File: src/rtl/fetch_unit.sv
// Instruction fetch stage: owns the program counter, addresses the instruction
// ROM, captures the fetched word into the instruction register (IR) and offers
// it to decode over a valid/ready handshake. Handles stalls, branch/jump
// redirects, PC wrap-around and the HALT opcode, and counts accepted handshakes.
module fetch_unit #(
    parameter int                ADDR_W   = 8,
    parameter int                INSTR_W  = 25,
    parameter logic [ADDR_W-1:0] RESET_PC = 8'h00,
    parameter logic [4:0]        HALT_OP  = 5'b11111,
    parameter int                CNT_W    = 16
) (
    input  logic               clk,
    input  logic               rst_n,
    output logic [ADDR_W-1:0]  rom_addr,
    input  logic [INSTR_W-1:0] rom_data,
    input  logic               redirect_valid,
    input  logic [ADDR_W-1:0]  redirect_target,
    output logic               ir_valid,
    input  logic               ir_ready,
    output logic [INSTR_W-1:0] ir_instr,
    output logic [ADDR_W-1:0]  ir_pc,
    output logic               halted,
    output logic [CNT_W-1:0]   fetch_count
);

    typedef enum logic [0:0] {
        ST_RUN    = 1'b0,
        ST_HALTED = 1'b1
    } state_t;

    state_t              r_state;
    state_t              w_state_next;
    logic [ADDR_W-1:0]   r_pc;
    logic                r_ir_valid;
    logic [INSTR_W-1:0]  r_ir_instr;
    logic [ADDR_W-1:0]   r_ir_pc;
    logic [CNT_W-1:0]    r_fetch_count;

    logic                w_advance;
    logic                w_accept;
    logic                w_is_halt;
    logic                w_cnt_max;

    // Handshake, fetch-enable and HALT-opcode decode shared by every process.
    assign w_accept  = r_ir_valid & ir_ready;
    assign w_advance = (r_state == ST_RUN) & (~r_ir_valid | ir_ready) & ~redirect_valid;
    assign w_is_halt = (rom_data[INSTR_W-1 -: 5] == HALT_OP);
    assign w_cnt_max = &r_fetch_count;

    // State register for the RUN/HALTED machine.
    always_ff @(posedge clk or negedge rst_n) begin
        // NOTE: sequential state uses non-blocking assignments so every flop
        // samples the pre-edge values regardless of statement order.
        if (!rst_n) begin
            r_state <= ST_RUN;
        end else begin
            r_state <= w_state_next;
        end
    end

    // Next state: a redirect always resumes fetching; a fetched HALT word stops it.
    always_comb begin
        // NOTE: the default first keeps every path assigned, so no latch is inferred.
        w_state_next = r_state;
        if (redirect_valid) begin
            w_state_next = ST_RUN;
        end else if (w_advance && w_is_halt) begin
            w_state_next = ST_HALTED;
        end
    end

    // Outputs: ROM address and halt flag come straight from registers.
    always_comb begin
        rom_addr    = r_pc;
        halted      = (r_state == ST_HALTED);
        ir_valid    = r_ir_valid;
        ir_instr    = r_ir_instr;
        ir_pc       = r_ir_pc;
        fetch_count = r_fetch_count;
    end

    // Program counter: redirect wins, otherwise step on a fetch unless the
    // word is HALT, which leaves the address parked on the HALT instruction.
    always_ff @(posedge clk or negedge rst_n) begin
        if (!rst_n) begin
            r_pc <= RESET_PC;
        end else if (redirect_valid) begin
            r_pc <= redirect_target;
        end else if (w_advance && !w_is_halt) begin
            r_pc <= r_pc + ADDR_W'(1);
        end
    end

    // Instruction register: load on fetch, drop on redirect or on accept
    // without a refill, otherwise hold so decode sees a stable word.
    always_ff @(posedge clk or negedge rst_n) begin
        if (!rst_n) begin
            r_ir_valid <= 1'b0;
            r_ir_instr <= '0;
            r_ir_pc    <= '0;
        end else if (redirect_valid) begin
            r_ir_valid <= 1'b0;
        end else if (w_advance) begin
            r_ir_valid <= 1'b1;
            r_ir_instr <= rom_data;
            r_ir_pc    <= r_pc;
        end else if (w_accept) begin
            r_ir_valid <= 1'b0;
        end
    end

    // Retired-fetch counter: one per accepted handshake, even when a redirect
    // drops the word in the same cycle; sticks at all-ones.
    always_ff @(posedge clk or negedge rst_n) begin
        if (!rst_n) begin
            r_fetch_count <= '0;
        end else if (w_accept && !w_cnt_max) begin
            r_fetch_count <= r_fetch_count + CNT_W'(1);
        end
    end

endmodule
File: config.mk
export PLATFORM = asap7
export DESIGN_NAME = fetch_unit
export DESIGN_NICKNAME = d
export VERILOG_FILES = /design/src/rtl/fetch_unit.sv
export SDC_FILE = /design/constraint.sdc
export NUM_CORES = 1
export LEC_CHECK = 0
export BUFFER_PORTS_ARGS = -buffer_cell BUFx2_ASAP7_75t_R
export CORE_UTILIZATION = 55
export CORNER = TC
export CTS_CLUSTER_DIAMETER = 25
export DETAILED_ROUTE_END_ITERATION = 7
export HOLD_SLACK_MARGIN = 6.0
export MAX_ROUTING_LAYER = M5
export PLACE_DENSITY = 0.84
export SYNTH_ARGS = -nofsm -noshare
export SYNTH_HDL_FRONTEND = slang
export SYNTH_SLANG_ARGS = --single-unit
File: constraint.sdc
# times in ps, capacitances in fF
create_clock -name clk -period 475 [get_ports clk]
set_clock_uncertainty 15 [all_clocks]
set_input_delay 95 -clock clk [delete_from_list [all_inputs] [get_ports clk]]
set_output_delay 95 -clock clk [all_outputs]
set_load 2 [all_outputs]
==> out/summary.md, run 1 <==
The logs give 0 for the total overflow reported by the global router and 53.94% for the sequential fraction of the synthesis area. The congestion estimate from routability-driven global placement came to 0.6051. The tools report the total inserted antenna cells as 0. After the first detailed-routing iteration, the DRC count stood at 65.

The first-pass GRT wire length is 1293 µm, and the cell area after synthesis is 41.47 µm². The number of H-tree levels was 3. The via count normalized by instance count is 5.953, and the count of warnings emitted by yosys is 1.

In the final layout, the share of cells above drive strength 1 is 39.78%. Entering global routing, the biggest net connects 60 pins. In the routed design, unresolved DRC markers number 0. The worst setup path is of the reg -> reg kind. The later pin in the worst-skew pair is clocked with a latency of 61 ps.

The run gives 14.23% as the tightest slew margin relative to the limit. The worst setup path is captured at a flip-flop. In the final layout, the multi-input gates occupy 15.57 µm². The total power per unit cell area is 8095 nW/µm², and the top fanout value on the critical path is 33. The final count of pins violating max slew was 0. In this run, distinct cell masters in the synthesized netlist total 22.

The initial utilization of the core area, before any placement, comes to 57.34%. Dividing the synthesized area by the synthesized cell count gives 0.1460 µm². Summed over all nets, the half-perimeter wirelength after detailed placement is 605.5 µm.

The clock-pin slew on the worst setup and hold paths is 31 ps, and the final hold violation count is 0. In this run the count of I/O pins placed on the die edge is 96. The routed layout has 3018 vias.

In this run the core area contains 31 standard-cell rows. Adding up every negative setup slack in the final design gives 0 ps. The tool flagged a number of max-cap violations equal to 0. The signal on the critical path passes through OAI21x1, BUFx3, NOR2x1, AND2x2, AO21x1.

STA puts the critical path data arrival time at 371 ps. The run finished with clean final reports. The count of mapped cells out of synthesis is 284. Post-synthesis sequential element count: 59.

The run gives 0 as the number of setup violations in the final report. The core area is 72.32 µm². Counting the fill cells in the layout gives 423. In the layout the commonest cells are 104 x BUFx2, 63 x INVx1, 59 x DFFASRHQNx1, 59 x TIEHIx1. The total leakage power was 34.58 nW; the die height was 10.68 µm. The total routing resource utilization after global routing was 11.56%.

Kind of launch point of the worst setup path: a flip-flop. The buffer depth of the longest clock path was 2; the number of I/O port buffers was 95. The tools report the number of buffers created by CTS as 9. The maximum clock frequency was 3017 MHz. For this run, the slowest stage of the critical path takes 88 ps.

For the via count of the first global-routing pass, the log shows 2872. Setup repair after global routing left no endpoint under its margin. The die covers 114.1 µm². The logs give 3 for the number of optimization iterations in the first detailed-route pass and 0 for the cts-stage hold buffer count. In this run the horizontal extent of the chip is 10.68 µm. Dividing the detail-routed wire length by the instance count gives 1.560 µm. The final layout contains routed wiring with a total length of 791 µm. In this run, post-CTS repair resized a total of 0 instances. For the worst supply voltage drop on vdd, the log shows 1.868 mV. The timing startpoint of the critical path is ir_valid$_DFFE_PN0P_. The number of buffers added for setup after CTS came out at 0.

The cell with the largest stage delay on the worst path was NOR2x1. The shortest clock period the worst path allows after layout works out to 331.5 ps. In this run the critical register-to-register path is launched from ir_valid$_DFFE_PN0P_.

The tools report the total number of clock tree sinks as 59. The sequential cells in the finished layout cover a total of 22.37 µm². Root cell of the clock tree: BUFx2. TritonCTS built the clock tree.

From synthesis to final layout, the design area changed by 29.46%. The net count of the finished layout is 477. The leading cell type in the layout, fill and taps excluded is BUFx2. The worst hold path belongs to the class in -> reg.

The final critical-path share of the clock period is 69.79%. In this run the remaining antenna-violating nets after routing total 0. The actual transition at the worst max-transition pin works out to 274.5 ps. The startpoint identified for the worst hold timing path is redirect_target[0].

The tools report the total power consumption of the routed design as 0.0004345 W. Data on the critical path is required at its endpoint by 514 ps.
-- cell usage after synthesis --
master       count  area share [%]
OR4x1            9             2.2
TIEHIx1          1            0.11
AND2x2          33             7.0
OA211x2          1            0.28
DFFASRHQNx1     59              54
AND5x1           3            0.84
BUFx6f           1            0.35
AND3x1           3            0.63
AOI21x1          3            0.84
OR3x1           14             3.0
OR5x1            7             2.0
OR2x2            3            0.63
INVx1           63             6.6
OA21x2          14             3.4
AND4x1           1            0.25
AOI22x1          2            0.70
XNOR2x2         14             5.4
NOR2x1           5             1.1
AO21x1          33             7.0
OAI21x1          4             1.1
XNOR2x1          3             1.3
BUFx2            8             1.4
-- layout make-up --
type	instances	area share (%)
clock buffer	13	2.526
clock inverter	3	0.4345
inverter	63	5.133
multi-input combinational	152	29.01
sequential	59	41.66
tap	62	3.368
tie	59	4.807
timing repair buffer	96	13.06
-- per-layer routing --
| metal | GRT usage, % | wire [µm] |
|---|---|---|
| M2 | 19.67 | 286 |
| M3 | 16.69 | 364 |
| M4 | 2.344 | 70 |
| M5 | 5.251 | 69 |
| M6 | - | 0 |
| M7 | - | 0 |
-- flip-flops by register name, summed over array words and instances, names as in the netlist --
| signal | count |
|---|---|
| ir_valid | 1 |
| ir_instr | 25 |
| fetch_count | 16 |
| halted | 1 |
| ir_pc | 8 |
| rom_addr | 8 |
-- where the power goes --
part | switching [W] | internal [W]
registers | 0.0000265 | 0.000161
logic | 0.0000724 | 0.0000715
clock network | 0.0000538 | 0.0000495
total | 0.000153 | 0.000282
-- critical path: cells and delay by family (launching register included) --
family / cells / cell delay [ps]
buffers and inverters: 1 / 36
DFF: 1 / 83
and+or+nand+nor: 2 / 140
AOI/OAI and AO/OA: 2 / 44
-- final timing paths --
kind,end,slack (ps),cells after the start
setup reg to reg,ir_instr[11]$_DFFE_PN0P_,143,5
hold / removal,rom_addr[0]$_DFFE_PN0P_,35,2
hold reg to reg,fetch_count[15]$_DFFE_PN0P_,42,1
min in group asynchronous,ir_pc[6]$_DFFE_PN0P_,57,1
max in group asynchronous,fetch_count[15]$_DFFE_PN0P_,321,1
setup / recovery,ir_instr[11]$_DFFE_PN0P_,143,5
-- metrics by stage --
stage | hold slack (ps) | setup slack, ps | std cells | util [%] | area, µm²
after CTS | 33.70 | 142.3 | 507 | 74.23 | 53.68
after floorplan | 41.27 | 176.8 | 342 | - | 44.00
after global placement | 44.13 | 108.6 | 491 | 72.04 | 52.09
after global routing | 30.39 | 128.3 | 507 | 74.23 | 53.68
after detailed placement | 44.63 | 105.0 | 491 | 72.04 | 52.09
final | 35.24 | 143.5 | 507 | 74.23 | 53.68
-- cells by family (layout without fill, tap and decap cells) --
group,count (synthesis),count (layout),synth area share [%]
AOI/OAI and AO/OA,57,57,13.36
and+or+nand+nor,78,78,17.51
buffers and inverters,72,175,8.404
xor gates and xnor gates,17,17,6.681
other,1,59,0.1055
DFF,59,59,53.94
No activity file was read; power rests on OpenSTA's default activity.
==> run 2, diff against run 1 <==
--- a/config.mk
+++ b/config.mk
@@ -6,13 +6,13 @@
 export NUM_CORES = 1
 export LEC_CHECK = 0
 export BUFFER_PORTS_ARGS = -buffer_cell BUFx2_ASAP7_75t_R
-export CORE_UTILIZATION = 55
+export CORE_UTILIZATION = 53
 export CORNER = TC
 export CTS_CLUSTER_DIAMETER = 25
 export DETAILED_ROUTE_END_ITERATION = 7
 export HOLD_SLACK_MARGIN = 6.0
 export MAX_ROUTING_LAYER = M5
-export PLACE_DENSITY = 0.84
+export PLACE_DENSITY = 0.82
 export SYNTH_ARGS = -nofsm -noshare
 export SYNTH_HDL_FRONTEND = slang
 export SYNTH_SLANG_ARGS = --single-unit
==> constraint.sdc (replaced) <==
# times in ps, capacitances in fF
create_clock -name clk -period 315 [get_ports clk]
set_clock_uncertainty 15 [all_clocks]
set_input_delay 63 -clock clk [delete_from_list [all_inputs] [get_ports clk]]
set_output_delay 63 -clock clk [all_outputs]
set_load 2 [all_outputs]
==> run 2 against run 1 <==
Sequential share of layout area is 0.97 points lower. Die area rose by 3.1%. Count of clock-buffer cells in the layout grew 1. Power increased by 58%. Largest power group unchanged. Routed wire length is 4.9% higher. Combinational power increased by 74%. Utilization shrank 2.0 points. Via count up 2.3%. Sequential cell count did not move. Critical path type unchanged. Largest cell class unchanged. Worst setup slack got worse by 130 ps. Final cell count increased by 2.8%.
==> out/summary.md, run 2 (synthesis gave the netlist of run 1 again) <==
Highest-utilization routing layer at the global route stage: M2 (unchanged). TritonCTS built the clock tree. The final critical-path share of the clock period was 95.97% (was 69.79%); the cts-stage hold buffer count was 2 (was 0).

The run gives 0 (unchanged) as the final count of pins violating max slew. Largest stage delay on the critical path: 66 ps (was 88 ps). The total leakage power is 36.20 nW (was 34.58 nW).

For the M3 track utilization from global routing, the log shows 16.72% (was 16.69%). The first-pass GRT wire length is 1373 µm (was 1293 µm), and the overall die area is 117.6 µm² (was 114.1 µm²). The layout filler cell count was 431 (was 423). The leading cell type in the layout, fill and taps excluded was BUFx2 (unchanged).

The run gives 503 (was 491) as the number of placed instances with taps included. For the post-placement cell area, the log shows 53.14 µm² (was 52.09 µm²). The tools report the number of nets with antenna violations after detailed routing as 0 (unchanged). The total number of clock tree sinks came out at 59 (unchanged). The run gives 19.56% (was 19.67%) as the global routing M2 resource utilization. The flip-flop count of the largest register, all copies and words added is 25 (unchanged). The flow ran to the end, and the final reports show no timing, DRC or antenna violations.

Critical path capture point type: a flip-flop (unchanged). The run gives 40 (was 65) as the DRC violation total after the first TritonRoute iteration. The maximum clock frequency is 3308 MHz (was 3017 MHz). For the total power consumption of the routed design, the log shows 0.0006850 W (was 0.0004345 W).

The total power per unit cell area was 12460 nW/µm² (was 8095 nW/µm²). The logs give 11.55% (was 11.56%) for the total routing resource utilization after global routing and 22.37 µm² (unchanged) for the area taken by flip-flops and latches. The logs give 2 (unchanged) for the buffer depth of the longest clock path and 34 (was 60) for the largest net degree at the start of global routing.

The run gives 0 (unchanged) as the post-cts sizing count. Number of maximum-capacitance violations: 0 (unchanged). The source of the worst register-to-register timing path was fetch_count[4]$_DFFE_PN0P_ (was ir_valid$_DFFE_PN0P_). The worst setup path category was reg -> reg (unchanged).

For the final non-filler cell total, the log shows 521 (was 507). The clock-pin slew on the worst setup and hold paths was 30 ps (was 31 ps). The row count was 32 (was 31).

The total inserted antenna cells was 0 (unchanged). The tools report the total number of nets in the final design as 489 (was 477). The tools report the kind of launch point of the worst setup path as a flip-flop (unchanged).

The final hold violation count was 0 (unchanged); the routed wire length was 830 µm (was 791 µm). The logs give 0.5979 (was 0.6051) for the final weighted congestion of routability-driven global placement and 3 (unchanged) for the number of H-tree levels. The tools report the area of combinational cells with multiple inputs as 15.57 µm² (unchanged). Number of buffers added for setup after CTS: 0 (unchanged).

The number of vias in the routed layout is 3086 (was 3018). Class of the worst hold path: in -> async (was in -> reg). The clock insertion delay at the later pin of the skew report was 60 ps (was 61 ps).

The design area is 54.97 µm² (was 53.68 µm²), and the relative area change from synthesis to final layout is 32.56% (was 29.46%). The tools report the total overflow reported by the global router as 0 (unchanged). The data arrival time of the critical path is 329 ps (was 371 ps), and the routed length per placed instance is 1.593 µm (was 1.560 µm). The final setup TNS came out at 0 ps (unchanged).

The initial cell density of the core is 54.53% (was 57.34%). The number of remaining DRC errors was 0 (unchanged); the via count normalized by instance count was 5.923 (was 5.953). For the tightest slew margin relative to the limit, the log shows 57.46% (was 14.23%). The estimated wirelength of the detail-placed design is 627.7 µm (was 605.5 µm). The cell with the largest stage delay on the worst path is OR4x1 (was NOR2x1).

For the global routing M4 resource utilization, the log shows 3.143% (was 2.344%). The shortest clock period the worst path allows after layout was 302.3 ps (was 331.5 ps). The cell with the most instances on the worst path is OR4x1. For the data required time at the worst endpoint, the log shows 342 ps (was 514 ps).

The logs give 76.05 µm² (was 72.32 µm²) for the core area and 9 (unchanged) for the number of buffers created by CTS. The number of setup violations in the final report was 0 (unchanged); the die height was 10.85 µm (was 10.68 µm). Setup repair after global routing left no endpoint under its margin.

Sequence of cells on the critical path: OR5x1, OR4x1, OR4x1, OAI21x1 (was OAI21x1, BUFx3, NOR2x1, AND2x2, AO21x1). For the worst supply voltage drop on vdd, the log shows 3.578 mV (was 1.868 mV). The top fanout value on the critical path came out at 8 (was 33).

The fraction of layout instances using a drive strength above 1 was 41.36% (was 39.78%). The via count of the first global-routing pass is 2976 (was 2872). The actual transition at the worst max-transition pin is 136.1 ps (was 274.5 ps). Timing startpoint of the critical path: fetch_count[4]$_DFFE_PN0P_ (was ir_valid$_DFFE_PN0P_). The number of I/O port buffers was 95 (unchanged); the post-route core utilization was 72.28% (was 74.23%). The total I/O pin count came out at 96 (unchanged).

The tools report the root cell of the clock tree as BUFx2 (unchanged). The tools report the number of optimization iterations in the first detailed-route pass as 3 (unchanged). Highest-count cells in the layout ignoring fill and taps: 107 x BUFx2, 63 x INVx1, 59 x DFFASRHQNx1, 59 x TIEHIx1 (was 104 x BUFx2, 63 x INVx1, 59 x DFFASRHQNx1, 59 x TIEHIx1). Horizontal die dimension: 10.85 µm (was 10.68 µm).
==> run 2: cell count changes in the layout (fill, tap and decap cells not counted) <==
| cell | change |
|---|---|
| BUFx10 | +3 |
| BUFx2 | +3 |
| BUFx3 | +8 |
| BUFx6f | +2 |
| BUFx8 | -3 |
| INVx3 | -1 |
==> run 2: cell type report <==
type / instances / share of cell area [%]
Sequential cell: 59 / 40.69
Multi-Input combinational cell: 152 / 28.33
Timing Repair Buffer: 108 / 14.83
Inverter: 63 / 5.013
Tie cell: 59 / 4.695
Tap cell: 64 / 3.395
Clock buffer: 14 / 2.759
Clock inverter: 2 / 0.2918
==> run 2: worst paths after layout <==
kind / endpoint / slack, ps / cells after the start
setup reg to reg: fetch_count[15]$_DFFE_PN0P_ / 13 / 4
min in group clk: ir_instr[1]$_DFFE_PN0P_ / 17 / 3
hold reg to reg: fetch_count[15]$_DFFE_PN0P_ / 44 / 1
max in group asynchronous: ir_instr[10]$_DFFE_PN0P_ / 167 / 3
hold / removal: rom_addr[7]$_DFFE_PN0P_ / 13 / 2
setup / recovery: fetch_count[15]$_DFFE_PN0P_ / 13 / 4
==> run 2: report_power, final <==
group	leakage [nW]	internal [W]	switching, W
logic	23.8	0.000124	0.000126
registers	10.4	0.000242	0.0000278
clock network	2.02	0.0000844	0.0000811
==> run 2: layer usage <==
layer  wire (µm)  vias up
M7             0        -
M1             -     1181
M4            90       67
M2           289     1608
M5            57        0
M3           393      230
M6             0        0
==> run 2: worst max-delay path: cells and delay by family, from the launching register on <==
| kind | cells | cell delay (ps) |
|---|---|---|
| AOI/OAI and AO/OA | 1 | 16 |
| DFF | 1 | 66 |
| and+or+nand+nor | 3 | 185 |
==> run 2: metrics by stage <==
stage / worst slack [ps] / hold slack, ps
floorplan: 16.77 / 26.84
global placement: 20.53 / 43.48
detailed placement: 16.39 / 46.17
CTS: 14.94 / 14.78
global route: 4.391 / 11.26
finish: 12.68 / 13.44
==> run 3, diff against run 2 <==
--- a/config.mk
+++ b/config.mk
@@ -8,7 +8,7 @@
 export BUFFER_PORTS_ARGS = -buffer_cell BUFx2_ASAP7_75t_R
 export CORE_UTILIZATION = 53
 export CORNER = TC
-export CTS_CLUSTER_DIAMETER = 25
+export CTS_CLUSTER_DIAMETER = 5
 export DETAILED_ROUTE_END_ITERATION = 7
 export HOLD_SLACK_MARGIN = 6.0
 export MAX_ROUTING_LAYER = M5
==> constraint.sdc (replaced) <==
# times in ps, capacitances in fF
create_clock -name clk -period 310 [get_ports clk]
set_clock_uncertainty 15 [all_clocks]
set_input_delay 62 -clock clk [delete_from_list [all_inputs] [get_ports clk]]
set_output_delay 62 -clock clk [all_outputs]
set_load 2 [all_outputs]
==> run 3 against run 2 <==
Critical path depth is 1 higher. Largest power group unchanged. Via count is 2.0% higher. Cell area is 0.19% higher. Die area stayed put. Global-route usage hardly changed.
==> out/summary.md, run 3 (synthesis gave the netlist of run 1 again) <==
The final hold violation count came out at 0 (unchanged). TritonCTS built the clock tree. The post-cts sizing count was 0 (unchanged).

The tightest slew margin relative to the limit came out at 59.84% (was 57.46%). For the row count, the log shows 32 (unchanged). The total routing resource utilization after global routing is 11.58% (was 11.55%). The horizontal die dimension is 10.85 µm (unchanged), and the largest net degree at the start of global routing is 34 (unchanged). The root cell of the clock tree is BUFx2 (unchanged).

The number of maximum-capacitance violations was 0 (unchanged). The run gives 3017 (was 2976) as the via count of the first global-routing pass. The tools report the number of vias in the routed layout as 3149 (was 3086). The number of remaining DRC errors came out at 0 (unchanged). Data required time at the worst endpoint: 339 ps (was 342 ps). The logs give 53.41 µm² (was 53.14 µm²) for the post-placement cell area and 324 ps (was 329 ps) for the data arrival time of the critical path. The tools report the end of the worst register-to-register path as fetch_count[8]$_DFFE_PN0P_ (was fetch_count[15]$_DFFE_PN0P_). The wire length on M4 was 72 µm (was 90 µm).

The tools report the core area as 76.05 µm² (unchanged). The slack of the worst reg-to-reg path came out at 15 ps (was 13 ps). First-pass GRT wire length: 1381 µm (was 1373 µm). Via count normalized by instance count: 6.010 (was 5.923).

The total power per unit cell area works out to 12390 nW/µm² (was 12460 nW/µm²). The tools report the buffer depth of the longest clock path as 2 (unchanged). Highest-count cells in the layout ignoring fill and taps: 107 x BUFx2, 63 x INVx1, 59 x DFFASRHQNx1, 59 x TIEHIx1 (unchanged). Number of I/O port buffers: 95 (unchanged). The number of H-tree levels came out at 3 (unchanged). Leading cell type in the layout, fill and taps excluded: BUFx2 (unchanged).

The run gives 0 (unchanged) as the number of buffers added for setup after CTS. For the total number of nets in the final design, the log shows 492 (was 489). The flow ran to the end, and the final reports show no timing, DRC or antenna violations.

Final count of pins violating max slew: 0 (unchanged). The final critical-path share of the clock period came out at 95.07% (was 95.97%). Initial cell density of the core: 54.53% (unchanged). The number of nets with antenna violations after detailed routing was 0 (unchanged).

The run gives 4 (was 3) as the number of optimization iterations in the first detailed-route pass. The number of setup violations in the final report is 0 (unchanged), and the fraction of layout instances using a drive strength above 1 is 41.74% (was 41.36%). The clock insertion delay at the later pin of the skew report came out at 62 ps (was 60 ps).

Die height: 10.85 µm (unchanged). Total routed wire length on the M2 layer: 297 µm (was 289 µm). The relative area change from synthesis to final layout was 32.80% (was 32.56%); the final setup TNS was 0 ps (unchanged). The tools report the total overflow reported by the global router as 0 (unchanged). The design area is 55.07 µm² (was 54.97 µm²).

The source of the worst register-to-register timing path was fetch_count[4]$_DFFE_PN0P_ (unchanged). The routed length per placed instance was 1.603 µm (was 1.593 µm). The number of buffers created by CTS is 9 (unchanged). The flip-flop count of the largest register, all copies and words added is 25 (unchanged), and the number of cell instances on the worst register-to-register path is 5 (was 4). The routed length on M3 came out at 415 µm (was 393 µm). The tools report the critical path capture point type as a flip-flop (unchanged). The worst supply voltage drop on vdd came out at 3.562 mV (was 3.578 mV).

The run gives 36.42 nW (was 36.20 nW) as the total leakage power. The cts-stage hold buffer count is 2 (unchanged). The kind of launch point of the worst setup path is a flip-flop (unchanged). The clock-pin slew on the worst setup and hold paths came out at 32 ps (was 30 ps). Setup repair after global routing left no endpoint under its margin.

The overall die area was 117.6 µm² (unchanged). The estimated wirelength of the detail-placed design was 647.8 µm (was 627.7 µm). The class of the worst hold path is in -> async (unchanged).

The tools report the total I/O pin count as 96 (unchanged). The tools report the final weighted congestion of routability-driven global placement as 0.5866 (was 0.5979). The tools report the routed wire length as 840 µm (was 830 µm). The shortest clock period the worst path allows after layout works out to 294.7 ps (was 302.3 ps).

The top fanout value on the critical path was 6 (was 8); the maximum clock frequency was 3393 MHz (was 3308 MHz). Worst setup path category: reg -> reg (unchanged). The total number of clock tree sinks is 59 (unchanged), and the DRC violation total after the first TritonRoute iteration is 64 (was 40). The actual transition at the worst max-transition pin is 128.5 ps (was 136.1 ps).

The tools report the total inserted antenna cells as 0 (unchanged).
run 3: cell types whose count changed in the layout (fill, tap and decap cells not counted), sizes merged:
| cell | before | now |
|---|---|---|
| BUF | 122 | 124 |
| INV | 65 | 66 |
run 3: how the worst max path moves through the flow:
stage                                    start                          end  slack, ps  depth (start not counted)
CTS                 fetch_count[4]$_DFFE_PN0P_   fetch_count[8]$_DFFE_PN0P_         18                          5
global placement    fetch_count[4]$_DFFE_PN0P_  fetch_count[15]$_DFFE_PN0P_         27                          4
global route        fetch_count[4]$_DFFE_PN0P_   fetch_count[8]$_DFFE_PN0P_         11                          5
floorplan           fetch_count[1]$_DFFE_PN0P_  fetch_count[11]$_DFFE_PN0P_         12                          5
finish              fetch_count[4]$_DFFE_PN0P_   fetch_count[8]$_DFFE_PN0P_         15                          5
detailed placement  fetch_count[4]$_DFFE_PN0P_  fetch_count[11]$_DFFE_PN0P_         22                          4
run 3: critical path, cell delays in order (launching register included):
cell,delay [ps]
DFFASRHQNx1,65
OR5x1,62
OR4x1,57
BUFx3,31
NOR2x1,18
XNOR2x2,28
run 3: area by class of cell:
type	count	area, µm²
flip-flops and latches	59	22.37
fillers	433	20.98
multi-input cells	152	15.57
repair buffers	111	8.413
inverters	63	2.756
tie cells	59	2.581
well taps	64	1.866
clock buffers	13	1.283
clock inverters	3	0.2333
run 3: per-stage QoR:
stage	utilization, %	power (W)	worst slack (ps)	cells	hold slack (ps)
after floorplan	-	0.0004383	11.77	342	25.84
after global placement	70.23	0.0005317	27.00	506	43.77
after detailed placement	70.23	0.0005352	21.85	506	45.07
after CTS	72.41	0.0006844	18.21	524	12.92
after global routing	72.41	0.0007056	10.57	524	9.786
final	72.41	0.0006825	15.27	524	11.87
run 3: where the power goes:
part           internal [W]  switching, W  total, W
Sequential         0.000246     0.0000291  0.000275
Combinational      0.000126      0.000128  0.000254
Clock             0.0000710     0.0000822  0.000153
run 3: metal layers:
metal	up-vias	track usage (%)	share of wire [%]
M6	0	-	0
M3	208	17.46	49
M2	1685	19.04	35
M4	69	2.574	8.6
M7	-	-	0
M1	1187	-	-
M5	0	4.861	6.4
